## src/rtl/fetch_stage_pkg.sv

```systemverilog
// Shared pipeline definitions for the instruction-fetch stage: widths, reset PC,
// NOP encoding and the fetch state encoding.
package fetch_stage_pkg;

  localparam int          FETCH_ADDR_W   = 32;
  localparam int          FETCH_DATA_W   = 32;
  localparam logic [31:0] FETCH_RESET_PC = 32'h0000_0000;
  localparam logic [31:0] FETCH_NOP      = 32'h0000_0000;

  typedef enum logic [1:0] {
    ST_IDLE = 2'd0,
    ST_REQ  = 2'd1,
    ST_HOLD = 2'd2
  } fetch_state_e;

endpackage

```

## src/rtl/fetch_stage_if_id_reg.sv

```systemverilog
// IF/ID pipeline register: hold (stall) beats flush, flush beats load, and
// anything else is a bubble that keeps the last pc_plus4.
import fetch_stage_pkg::*;

module if_id_reg #(
  parameter int ADDR_W = FETCH_ADDR_W,
  parameter int DATA_W = FETCH_DATA_W
) (
  input  logic              clk,
  input  logic              rst,
  input  logic              hold_i,
  input  logic              flush_i,
  input  logic              load_i,
  input  logic              valid_i,
  input  logic [ADDR_W-1:0] pc_plus4_i,
  input  logic [DATA_W-1:0] inst_i,
  output logic [ADDR_W-1:0] pc_plus4_o,
  output logic [DATA_W-1:0] inst_o,
  output logic              valid_o
);

  logic [ADDR_W-1:0] pc_plus4_q, pc_plus4_d;
  logic [DATA_W-1:0] inst_q, inst_d;
  logic              valid_q, valid_d;

  // next-state selection for the IF/ID contents
  always_comb begin
    pc_plus4_d = pc_plus4_q;
    inst_d     = inst_q;
    valid_d    = valid_q;
    if (hold_i) begin
      pc_plus4_d = pc_plus4_q;
    end else if (flush_i) begin
      pc_plus4_d = {ADDR_W{1'b0}};
      inst_d     = DATA_W'(FETCH_NOP);
      valid_d    = 1'b0;
    end else if (load_i) begin
      pc_plus4_d = pc_plus4_i;
      inst_d     = inst_i;
      valid_d    = valid_i;
    end else begin
      inst_d     = DATA_W'(FETCH_NOP);
      valid_d    = 1'b0;
    end
  end

  // IF/ID state register
  always_ff @(posedge clk or negedge rst) begin
    if (!rst) begin
      pc_plus4_q <= {ADDR_W{1'b0}};
      inst_q     <= DATA_W'(FETCH_NOP);
      valid_q    <= 1'b0;
    end else begin
      pc_plus4_q <= pc_plus4_d;
      inst_q     <= inst_d;
      valid_q    <= valid_d;
    end
  end

  assign pc_plus4_o = pc_plus4_q;
  assign inst_o     = inst_q;
  assign valid_o    = valid_q;

endmodule

```

## src/rtl/fetch_stage.sv

```systemverilog
// MIPS instruction-fetch stage: PC, variable-latency imem handshake, IF/ID register.
// Optional FETCH_ALIGN_CHECK_EN adds misalign_ID and word-aligns redirect targets.
import fetch_stage_pkg::*;

module fetch_stage #(
  parameter int                ADDR_W   = FETCH_ADDR_W,
  parameter int                DATA_W   = FETCH_DATA_W,
  parameter logic [ADDR_W-1:0] RESET_PC = ADDR_W'(FETCH_RESET_PC)
) (
  input  logic              clk,
  input  logic              rst,
  input  logic              stall_IF,
  input  logic              is_branch,
  input  logic [ADDR_W-1:0] branch_address,
  input  logic              is_rst_IF_ID,
  output logic              imem_req,
  output logic [ADDR_W-1:0] imem_addr,
  input  logic              imem_ack,
  input  logic [DATA_W-1:0] imem_rdata,
  output logic [ADDR_W-1:0] pc_plus4_ID,
  output logic [DATA_W-1:0] inst_ID,
  output logic              valid_ID
`ifdef FETCH_ALIGN_CHECK_EN
  ,
  output logic              misalign_ID
`endif
);

  fetch_state_e      state_q, state_d;
  logic [ADDR_W-1:0] pc_q, pc_d, addr_q, addr_d, hold_pc4_q, hold_pc4_d;
  logic [DATA_W-1:0] hold_inst_q, hold_inst_d;
  logic              kill_q, kill_d, misal_q, misal_d, hold_misal_q, hold_misal_d;
  logic [ADDR_W-1:0] pc_plus4_s, target_s, ld_pc4_s;
  logic [DATA_W-1:0] ld_inst_s, ld_word_s;
  logic              ld_s, ld_valid_s, flush_s, misal_tgt_s;

  assign pc_plus4_s = pc_q + ADDR_W'(32'd4);

`ifdef FETCH_ALIGN_CHECK_EN
  assign target_s    = {branch_address[ADDR_W-1:2], 2'b00};
  assign misal_tgt_s = |branch_address[1:0];
`else
  assign target_s    = branch_address;
  assign misal_tgt_s = 1'b0;
`endif

  // fetch FSM, PC/kill/hold-buffer next state and IF/ID load selection
  always_comb begin
    state_d      = state_q;
    pc_d         = pc_q;
    kill_d       = kill_q;
    misal_d      = misal_q;
    hold_pc4_d   = hold_pc4_q;
    hold_inst_d  = hold_inst_q;
    hold_misal_d = hold_misal_q;
    ld_s         = 1'b0;
    flush_s      = 1'b0;
    ld_pc4_s     = pc_plus4_s;
    ld_inst_s    = imem_rdata;
    ld_valid_s   = !misal_q;
    case (state_q)
      ST_IDLE: state_d = ST_REQ;
      ST_REQ: begin
        if (stall_IF) begin
          // a killed response is wrong-path data even while stalled
          if (imem_ack && kill_q) begin
            kill_d = 1'b0;
          end else if (imem_ack) begin
            hold_pc4_d   = pc_plus4_s;
            hold_inst_d  = imem_rdata;
            hold_misal_d = misal_q;
            state_d      = ST_HOLD;
          end else begin
            kill_d = kill_q;
          end
        end else begin
          flush_s = is_rst_IF_ID;
          if (is_branch) begin
            pc_d    = target_s;
            misal_d = misal_tgt_s;
            kill_d  = !imem_ack;
          end else if (imem_ack && kill_q) begin
            kill_d = 1'b0;
          end else if (imem_ack) begin
            ld_s    = 1'b1;
            pc_d    = pc_plus4_s;
            misal_d = 1'b0;
          end else begin
            ld_s = 1'b0;
          end
        end
      end
      ST_HOLD: begin
        if (stall_IF) begin
          state_d = ST_HOLD;
        end else begin
          state_d = ST_REQ;
          flush_s = is_rst_IF_ID;
          if (is_branch) begin
            pc_d    = target_s;
            misal_d = misal_tgt_s;
          end else begin
            ld_s       = 1'b1;
            ld_pc4_s   = hold_pc4_q;
            ld_inst_s  = hold_inst_q;
            ld_valid_s = !hold_misal_q;
            pc_d       = pc_plus4_s;
            misal_d    = 1'b0;
          end
        end
      end
      default: state_d = ST_IDLE;
    endcase
    // the request address only moves once the outstanding request completes
    if (state_q == ST_REQ && !imem_ack) begin
      addr_d = addr_q;
    end else begin
      addr_d = pc_d;
    end
  end

  assign ld_word_s = ld_valid_s ? ld_inst_s : DATA_W'(FETCH_NOP);

  // fetch state, PC, request address, kill flag and hold buffer
  always_ff @(posedge clk or negedge rst) begin
    if (!rst) begin
      state_q      <= ST_IDLE;
      pc_q         <= RESET_PC;
      addr_q       <= RESET_PC;
      kill_q       <= 1'b0;
      misal_q      <= 1'b0;
      hold_pc4_q   <= {ADDR_W{1'b0}};
      hold_inst_q  <= {DATA_W{1'b0}};
      hold_misal_q <= 1'b0;
    end else begin
      state_q      <= state_d;
      pc_q         <= pc_d;
      addr_q       <= addr_d;
      kill_q       <= kill_d;
      misal_q      <= misal_d;
      hold_pc4_q   <= hold_pc4_d;
      hold_inst_q  <= hold_inst_d;
      hold_misal_q <= hold_misal_d;
    end
  end

  assign imem_req  = (state_q == ST_REQ);
  assign imem_addr = addr_q;

  if_id_reg #(
    .ADDR_W (ADDR_W),
    .DATA_W (DATA_W)
  ) u_if_id (
    .clk        (clk),
    .rst        (rst),
    .hold_i     (stall_IF),
    .flush_i    (flush_s),
    .load_i     (ld_s),
    .valid_i    (ld_valid_s),
    .pc_plus4_i (ld_pc4_s),
    .inst_i     (ld_word_s),
    .pc_plus4_o (pc_plus4_ID),
    .inst_o     (inst_ID),
    .valid_o    (valid_ID)
  );

`ifdef FETCH_ALIGN_CHECK_EN
  logic misalign_q, misalign_d;

  // misalign flag travels with the IF/ID contents
  always_comb begin
    misalign_d = 1'b0;
    if (stall_IF) begin
      misalign_d = misalign_q;
    end else if (flush_s) begin
      misalign_d = 1'b0;
    end else if (ld_s) begin
      misalign_d = !ld_valid_s;
    end else begin
      misalign_d = 1'b0;
    end
  end

  // misalign flag register
  always_ff @(posedge clk or negedge rst) begin
    if (!rst) begin
      misalign_q <= 1'b0;
    end else begin
      misalign_q <= misalign_d;
    end
  end

  assign misalign_ID = misalign_q;
`endif

endmodule

```

## config.mk

```make
export PLATFORM = asap7
export DESIGN_NAME = fetch_stage
export DESIGN_NICKNAME = d
export VERILOG_FILES = /design/src/rtl/fetch_stage_pkg.sv /design/src/rtl/fetch_stage_if_id_reg.sv /design/src/rtl/fetch_stage.sv
export SDC_FILE = /design/constraint.sdc
export NUM_CORES = 1
export LEC_CHECK = 0
export BUFFER_PORTS_ARGS = -buffer_cell BUFx2_ASAP7_75t_R
export CAP_MARGIN = 5
export CORE_MARGIN = 1.5
export CORE_UTILIZATION = 50
export CORNER = WC
export DETAILED_ROUTE_END_ITERATION = 16
export PLACE_DENSITY_LB_ADDON = 0.15
export SETUP_SLACK_MARGIN = 50.0
export SYNTH_ARGS = -nofsm -noshare
export SYNTH_HDL_FRONTEND = slang
export SYNTH_SLANG_ARGS = --single-unit
```

## constraint.sdc

```tcl
# times in ps, capacitances in fF
create_clock -name clk -period 845 [get_ports clk]
set_input_delay 42.25 -clock clk [delete_from_list [all_inputs] [get_ports clk]]
set_output_delay 42.25 -clock clk [all_outputs]
set_load 1 [all_outputs]
```

==> results of run 1 <==
cells in the final DEF, fill, tap and decap left out, types with 28 or more instances in the layout:
master and n:
DFFASRHQNx1 196, OR3x1 46, AO21x1 144, TIEHIx1 196, INVx1 125, NOR2x1 118
NAND2x1 39, BUFx2 319, OA21x2 52, AO22x1 37, OR2x2 28
kinds of logic after synthesis:
group / share of synthesized area [%]
buffers and inverters: 7.40
AOI/OAI and AO/OA: 25.0
and+or+nand+nor: 17.1
other: 0.0285
xor gates and xnor gates: 2.11
DFF: 48.4
metrics by stage:
step | util (%) | std cells | hold WS, ps | setup WS, ps | area, um^2
finish | 63.0 | 1667 | -0.733 | 144 | 191
CTS | 62.9 | 1660 | 0.0207 | 156 | 190
detailed placement | 57.5 | 1490 | 73.2 | 188 | 174
floorplan | - | 1253 | 14.0 | 306 | 162
global placement | 57.5 | 1490 | 72.8 | 203 | 174
global route | 63.0 | 1667 | 0.148 | 123 | 191
worst reg2reg max path: cells and delay by family, from the launching register on:
kind | cells | stage delay, ps
flip-flops | 1 | 149
buffers and inverters | 3 | 198
AO/OA/AOI/OAI | 1 | 29
AND/OR/NAND/NOR | 3 | 293
flip-flops by register name (all words and copies together) (netlist names):
| register | flops |
|---|---|
| kill_q | 1 |
| u_if_id.inst_o | 32 |
| u_if_id.pc_plus4_o | 32 |
| u_if_id.valid_o | 1 |
| hold_pc4_q | 32 |
| state_q | 2 |
| pc_q | 32 |
| hold_inst_q | 32 |
| imem_addr | 32 |
per-layer routing:
layer	vias to the layer above	part of all wire [%]
M1	4312	-
M2	6450	39
M7	-	0
M3	873	47
M6	0	0
M5	0	2.7
M4	118	11
final timing paths:
path / end / depth (start not counted) / slack [ps] / from
max reg2reg: hold_inst_q[1] / 7 / 144 / state_q[0]
max in group asynchronous: u_if_id.pc_plus4_o[27] / 4 / 733 / rst
min in group clk: pc_q[2] / 4 / 7 / branch_address[2]
min reg2reg: hold_pc4_q[11] / 1 / 82 / hold_pc4_q[11]
min: imem_addr[1] / 4 / -0.7 / rst
max: hold_inst_q[1] / 7 / 144 / state_q[0]
area by class of cell:
type	instances	area [um^2]
multi-input cells	660	67.9
well taps	128	3.73
repair buffers	330	24.6
clock inverters	13	2.25
fillers	1635	112
clock buffers	19	3.72
flip-flops and latches	196	74.3
inverters	125	5.47
tie cells	196	8.57
power by group through the flow:
stage | registers, W | logic (W) | clock network [W]
after floorplan | 0.000328 | 0.000258 | 0
after global placement | 0.000338 | 0.000312 | 0
after detailed placement | 0.000340 | 0.000314 | 0
after CTS | 0.000335 | 0.000340 | 0.000168
after global routing | 0.000340 | 0.000359 | 0.000175
final | 0.000336 | 0.000342 | 0.000167
timing repair:
item,4_1_cts,5_1_grt
setup buffers,0,0
hold endpoints to repair,168,7
hold buffers,138,7
==> results_dict.tcl, run 1 <==
set metrics [dict create \
    status "complete, but fails checks" \
    violations "negative hold slack" \
    num_vias 11753 \
    synth.top_cells.by_count "196 x DFFASRHQNx1, 145 x AO21x1, 125 x INVx1" \
    setup_viol 0 \
    layout-drive-gt1-share_pct 33.2 \
    synthCells 1058 \
    synth-seq-cells 196 \
    die_w_um 20.5 \
    routed-wl-m4_um 406 \
    syn_to_final_growth_pct 24.1 \
    slowest_stage "NOR2x1" \
    design.core.area_um2 302 \
    wire_per_inst_um 2.18 \
    yosysWarningCount 1 \
    slew_viol_final 0 \
    die_area_um2 421 \
    grtUsagem4_pct 2.53 \
    min_path_type "input port to asynchronous set/reset pin" \
    swShare_pct 36.5 \
    ioPinCount 168 \
    pwr-share-comb_pct 40.5 \
    fin_crit_sh_pct 83.0 \
    p_leak_nw 1870 \
    powerDensity_mw_per_mm2 4430 \
    place.gp.congestion 0.598 \
    grt_overflow 0 \
    switching_power_w 0.000309 \
    slowest_delay_ps 154 \
    synth-async-reset-ratio_pct 100 \
    cp-end-kind "flop" \
    path_buf_inv 3 \
    crit_required_ps 940 \
    clk_pin_slew_ps 31 \
    grt_setup_unrepaired "no" \
    p_clk_share_pct 19.7 \
    m3_usage_pct 19.8 \
    ctsLongestPathBuffers 2 \
    synthesis.area_um2 154 \
    p_int_w 0.000534 \
    tightest_slew_ps 259 \
    peakVddDrop_mv 1.59 \
    p_seq_share_pct 39.8 \
    cp_max_fo 20 \
    portBuffers 167 \
    chipHeight_um 20.5 \
    insertion_delay_ps 131 \
    total_power_w 0.000844 \
    ant_nets 0 \
    ys_seq_area_share_pct 48.4 \
    drtIter0Drc 213 \
    synth_area_per_cell_um2 0.145 \
    yosysTopAreaCellShare_pct 48.4 \
    layout_min_cycle_time_ps 701 \
    cts_buffers 17 \
    crit_top_cell "NOR2x1" \
    holdWs_ps -0.733 \
    fmax_ghz 1.43 \
    start_kind "flop" \
    criticalPathCategory "flop to flop" \
    drt-pass1-iter-count 4 \
    cts_tree "built" \
    setup_tns_ps 0 \
    synth.distinct_cells 38 \
    clock-root-buffer "BUFx4" \
    grt-busiest-layer "M2" \
    vias_per_cell 7.05 \
    yosysTopAreaCell "DFFASRHQNx1" \
    slew_headroom_pct 19.2 \
    synth_ff_type "DFFASRHQNx1" \
    yosysMostFrequentCell "DFFASRHQNx1" \
    grt_use_m2_pct 25.4 \
    hold_violations 1 \
    postRouteWirelength_um 3630 \
    start_util_pct 50.8 \
    skew_ps 11.7 \
    cp.arrival_ps 797 \
    grt_usage_pct 10.2 \
    dr_wl_m3_um 1720 \
    grt_pass1_wl_um 5640 \
    dp.final_hpwl_um 2520 \
    grt_pass1_vias 10505 \
    num-nets-final 1596 \
    crit_chain "INVx1, NAND2x1, NOR2x1, BUFx3, NOR2x1, AO21x1, BUFx2" \
    wirelength_m2_um 1400 \
    grt_max_degree 69 \
    cts_max_level 4 \
    rows 64 \
    maxCapViolCount 0 \
    cts.sink_count 196 \
    crit_family "simple AND/OR/NAND/NOR gates" \
    drc 0 \
    diodes 0 \
    synthTopCellsByArea "DFFASRHQNx1 48%, AO21x1 8.3%, NOR2x1 6.7%" \
]
No activity file was read; power rests on OpenSTA's default activity.
==> run 2: changes to the inputs <==
clock period = 600 ps   (was 845 ps; I/O delays follow)
==> run 2 against run 1 <==
Compared with the run above: the run now ends clean; utilization is 1.4 points higher; via count is 1.5% higher; non-clock buffer count is 53 higher; final area is 2.1% higher; total power is 43% higher; critical path type unchanged; highest routed layer unchanged.
==> results_dict.tcl, run 2 (synthesis results as in run 1) <==
set metrics [dict create \
    status "complete, no violations" \
    design.core.area_um2 302 \
    postRouteWirelength_um 3690 \
    layout-drive-gt1-share_pct 35.6 \
    skew_ps 11.2 \
    fin_ws_ps 61.9 \
    ioPinCount 168 \
    grt_overflow 0 \
    ant_nets 0 \
    r2r_start "state_q[1]" \
    insertion_delay_ps 131 \
    crit_top_cell "AND2x2" \
    vias_per_cell 6.94 \
    cts.sink_count 196 \
    crit_chain "BUFx6f, XOR2x2, AND2x2, AND2x2, OA22x2, AO22x1, OA21x2" \
    drtIter0Drc 394 \
    portBuffers 167 \
    holdWs_ps 7.91 \
    cp_max_fo 14 \
    fin_crit_sh_pct 89.7 \
    num-fill-cells 1670 \
    final_cell_mix "369 x BUFx2, 196 x DFFASRHQNx1, 196 x TIEHIx1" \
    dpl_worst_slack_ps 56.8 \
    rows 64 \
    place.gp.congestion 0.567 \
    clk_pin_slew_ps 30 \
    layout_min_cycle_time_ps 538 \
    multi_input_area_um2 68.0 \
    num_vias 11931 \
    powerDensity_mw_per_mm2 6190 \
    diodes 0 \
    setup_viol 0 \
    total_power_w 0.00121 \
    grt_max_degree 85 \
    cts_max_level 4 \
    setup_tns_ps 0 \
    p_leak_nw 1930 \
    start_util_pct 50.8 \
    maxCapViolCount 0 \
    grt_usage_pct 10.5 \
    start_kind "flop" \
    criticalPathCategory "flop to flop" \
    clock-root-buffer "BUFx4" \
    seq_area_um2 74.3 \
    cp-end-kind "flop" \
    cp.arrival_ps 633 \
    num-nets-final 1649 \
    ctsLongestPathBuffers 2 \
    drt-pass1-iter-count 4 \
    slew_headroom_pct 13.7 \
    slowest_delay_ps 97 \
    hold_violations 0 \
    slowest_stage "DFFASRHQNx1" \
    grt_pass1_vias 10652 \
    cp-startpoint "state_q[1]" \
    crit_required_ps 695 \
    grt_pass1_wl_um 5760 \
    min_path_type "input port to asynchronous set/reset pin" \
    cts_buffers 17 \
    fmax_ghz 1.86 \
    tightest_slew_ps 276 \
    wire_per_inst_um 2.15 \
    syn_to_final_growth_pct 26.7 \
    dp.final_hpwl_um 2610 \
    peakVddDrop_mv 2.27 \
    die_w_um 20.5 \
    grt_setup_unrepaired "no" \
    fin_util_pct 64.4 \
    slew_viol_final 0 \
    die_area_um2 421 \
    drc 0 \
    mostFrequentLayoutCell "BUFx2" \
    chipHeight_um 20.5 \
    cts_tree "built" \
]
[run 2: cell types whose count changed in the layout (fill, tap and decap cells not counted), moves of 2 or more]
cell | before | now
BUFx6f | 3 | 5
BUFx8 | 4 | 2
BUFx2 | 319 | 369
BUFx5 | 2 | 4
INVx5 | 2 | 4
[run 2: what timing repair did]
action,in CTS,in global routing
setup buffers,4,2
cloned,0,0
pin swaps,0,0
hold endpoints to repair,178,2
hold buffers,169,2
setup endpoints to repair,3,8
[run 2: final cells by class]
type / count / area share [%]
Clock buffer: 19 / 1.87
Clock inverter: 13 / 1.15
Inverter: 125 / 2.82
Multi-Input combinational cell: 660 / 34.9
Sequential cell: 196 / 38.2
Tap cell: 128 / 1.92
Tie cell: 196 / 4.40
Timing Repair Buffer: 383 / 14.8
[run 2: per-stage QoR]
| stage | cell area, um^2 | std cells |
|---|---|---|
| floorplan | 162 | 1253 |
| finish | 195 | 1720 |
| CTS | 194 | 1716 |
| detailed placement | 176 | 1511 |
| global placement | 176 | 1511 |
| global route | 195 | 1720 |
[run 2: report_power, final]
group          leakage (nW)  total, W  switching (W)  internal [W]
combinational          1420  0.000517       0.000251      0.000264
clock                  98.7  0.000232       0.000121      0.000110
sequential              412  0.000457      0.0000673      0.000389
total                  1930   0.00121       0.000440      0.000763
[run 2: path summary, 6_finish.rpt]
check                                    endpoint  slack [ps]  cells after the start
setup reg to reg                    imem_addr[14]          62                      7
hold reg to reg            u_if_id.pc_plus4_o[17]          81                      1
hold / removal                            pc_q[5]           8                      5
min in group clk                         pc_q[20]           8                      4
setup / recovery                    imem_addr[14]          62                      7
max in group asynchronous         hold_inst_q[12]         482                      5
[run 2: worst max-delay path, delay by kind of cell (launching register included)]
kind	cells	cell delay [ps]
and+or+nand+nor	2	153
buffers and inverters	1	40
xor gates and xnor gates	1	83
AOI/OAI and AO/OA	3	124
DFF	1	97
[run 2: layer usage]
layer | wire length, um | GRT usage [%] | vias up
M1 | - | - | 4417
M2 | 1390 | 25.6 | 6563
M3 | 1760 | 20.4 | 845
M4 | 441 | 2.84 | 106
M5 | 99 | 2.52 | 0
M6 | 0 | 0 | 0
M7 | 0 | 0 | -
==> run 3: changes to the inputs <==
BUFFER_PORTS_ARGS = -buffer_cell BUFx4_ASAP7_75t_R   (was -buffer_cell BUFx2_ASAP7_75t_R)
SLEW_MARGIN = 20   (was not set)
==> run 3 against run 2 <==
Compared with the run above: wire length down 0.35%; final cell count decreased by 1.1%; fmax decreased by 0.86%; final area up 1.5%; non-clock buffer count is 17 lower; critical path depth is the same; largest cell class unchanged.
==> results_dict.tcl, run 3 (synthesis results as in run 1) <==
set metrics [dict create \
    crit_top_cell "OR4x1" \
    ant_nets 0 \
    cp-end-kind "flop" \
    seq_area_um2 74.3 \
    slowest_stage "DFFASRHQNx1" \
    grt_usage_pct 10.4 \
    r2r_end "pc_q[27]" \
    whs_endpoint "pc_q[12]" \
    crit_required_ps 697 \
    insertion_delay_ps 130 \
    cts_max_level 4 \
    path_buf_inv 1 \
    rrSetupSlack_ps 57 \
    layout-drive-gt1-share_pct 34.8 \
    postRouteWirelength_um 3680 \
    chipHeight_um 20.5 \
    vias_per_cell 6.98 \
    num-fill-cells 1627 \
    crit_family "simple AND/OR/NAND/NOR gates" \
    r2r_cells 7 \
    clk_pin_slew_ps 29 \
    drc 0 \
    clock-root-buffer "BUFx4" \
    cp.arrival_ps 639 \
    layout_min_cycle_time_ps 543 \
    maxCapViolCount 0 \
    drt-pass1-iter-count 4 \
    crit_chain "OR4x1, OR4x1, OR4x1, XOR2x2, AOI21x1, NOR2x1, BUFx2" \
    grt_setup_unrepaired "no" \
    worstHoldStart "branch_address[12]" \
    setup_viol 0 \
    slew_headroom_pct 26.3 \
    cts_setup_buffers 0 \
    grt_pass1_vias 10669 \
    hold_violations 0 \
    drtIter0Drc 461 \
    start_kind "flop" \
    cp_max_fo 6 \
    diodes 0 \
    ioPinCount 168 \
    final_cell_mix "196 x DFFASRHQNx1, 196 x TIEHIx1, 187 x BUFx2" \
    skew_ps 9.50 \
    routed-wl-m4_um 416 \
    p_leak_nw 2110 \
    place_area_um2 181 \
    grt_max_degree 71 \
    dr_wl_m3_um 1780 \
    criticalPathCategory "flop to flop" \
    multi_input_area_um2 68.0 \
    whs_path_depth 5 \
    die_w_um 20.5 \
    grt_overflow 0 \
    slew_viol_final 0 \
    r2r_start "pc_q[20]" \
    fin_ws_ps 57.3 \
    place.gp.congestion 0.588 \
    cts_tree "built" \
    fin_area_um2 198 \
    powerDensity_mw_per_mm2 6140 \
    num-nets-final 1632 \
    cts_buffers 17 \
    tightest_slew_ps 236 \
    slowest_delay_ps 123 \
    start_util_pct 50.8 \
    wire_per_inst_um 2.16 \
    cts.sink_count 196 \
    fmax_ghz 1.84 \
    dp.final_hpwl_um 2610 \
    portBuffers 167 \
    fin_crit_sh_pct 90.5 \
    status "complete, no violations" \
    syn_to_final_growth_pct 28.6 \
    wirelength_m2_um 1380 \
    setup_tns_ps 0 \
    min_path_type "input port to flop" \
    ctsLongestPathBuffers 2 \
    grt_pass1_wl_um 5740 \
    rows 64 \
    dpl_worst_slack_ps 68.5 \
    num_vias 11874 \
    die_area_um2 421 \
    peakVddDrop_mv 2.86 \
    total_power_w 0.00121 \
    design.core.area_um2 302 \
]
run 3: changes by cell type in the layout (fill, tap and decap cells not counted), sizes merged:
| cell | delta |
|---|---|
| BUF | -19 |
| CKINVDC | -1 |
| INV | +1 |
run 3: timing repair:
item / in CTS / in global routing
hold endpoints to repair: 163 / 6
cloned: 0 / 0
pin swaps: 0 / 0
setup endpoints to repair: 1 / 12
hold buffers: 150 / 6
run 3: where the power goes:
part	switching, W	internal (W)
combinational	0.000250	0.000285
sequential	0.0000679	0.000389
clock	0.000116	0.000102
run 3: how the worst max path moves through the flow:
| stage | start | end | cells past startpoint | slack, ps |
|---|---|---|---|---|
| final | pc_q[20] | pc_q[27] | 7 | 57 |
| after detailed placement | state_q[0] | u_if_id.pc_plus4_o[22] | 7 | 69 |
| after global placement | state_q[0] | u_if_id.pc_plus4_o[22] | 7 | 70 |
| after CTS | state_q[0] | u_if_id.pc_plus4_o[22] | 7 | 61 |
| after floorplan | pc_q[3] | imem_addr[17] | 8 | 61 |
| after global routing | state_q[0] | u_if_id.pc_plus4_o[30] | 7 | 52 |
run 3: area by class of cell:
class / instances / share of cell area (%)
Sequential cell: 196 / 37.6
Multi-Input combinational cell: 660 / 34.4
Timing Repair Buffer: 366 / 16.3
Tie cell: 196 / 4.34
Inverter: 125 / 2.78
Tap cell: 128 / 1.89
Clock buffer: 17 / 1.71
Clock inverter: 13 / 0.930
run 3: metrics by stage:
step | cells | hold slack [ps] | utilization [%]
6_report | 1701 | 4.63 | 65.3
5_1_grt | 1701 | 0.519 | 65.3
4_1_cts | 1695 | 0.349 | 65.2
3_5_place_dp | 1515 | 48.9 | 59.8
3_3_place_gp | 1515 | 51.7 | 59.8
2_1_floorplan | 1253 | 1.75 | -
run 3: worst register-to-register path: stages, from the launching register on:
cell and delay, ps:
DFFASRHQNx1 123, OR4x1 95, OR4x1 72, OR4x1 71
XOR2x2 69, AOI21x1 27, NOR2x1 24, BUFx2 31
run 3: metal layers:
metal  global-route usage (%)  up-vias  part of all wire [%]
M6                          0        0                 0.054
M4                       2.56      113                    11
M1                          -     4382                     -
M3                       20.3      815                    48
M5                       2.38        4                   2.6
M2                       25.8     6560                    38
M7                          0        -                     0
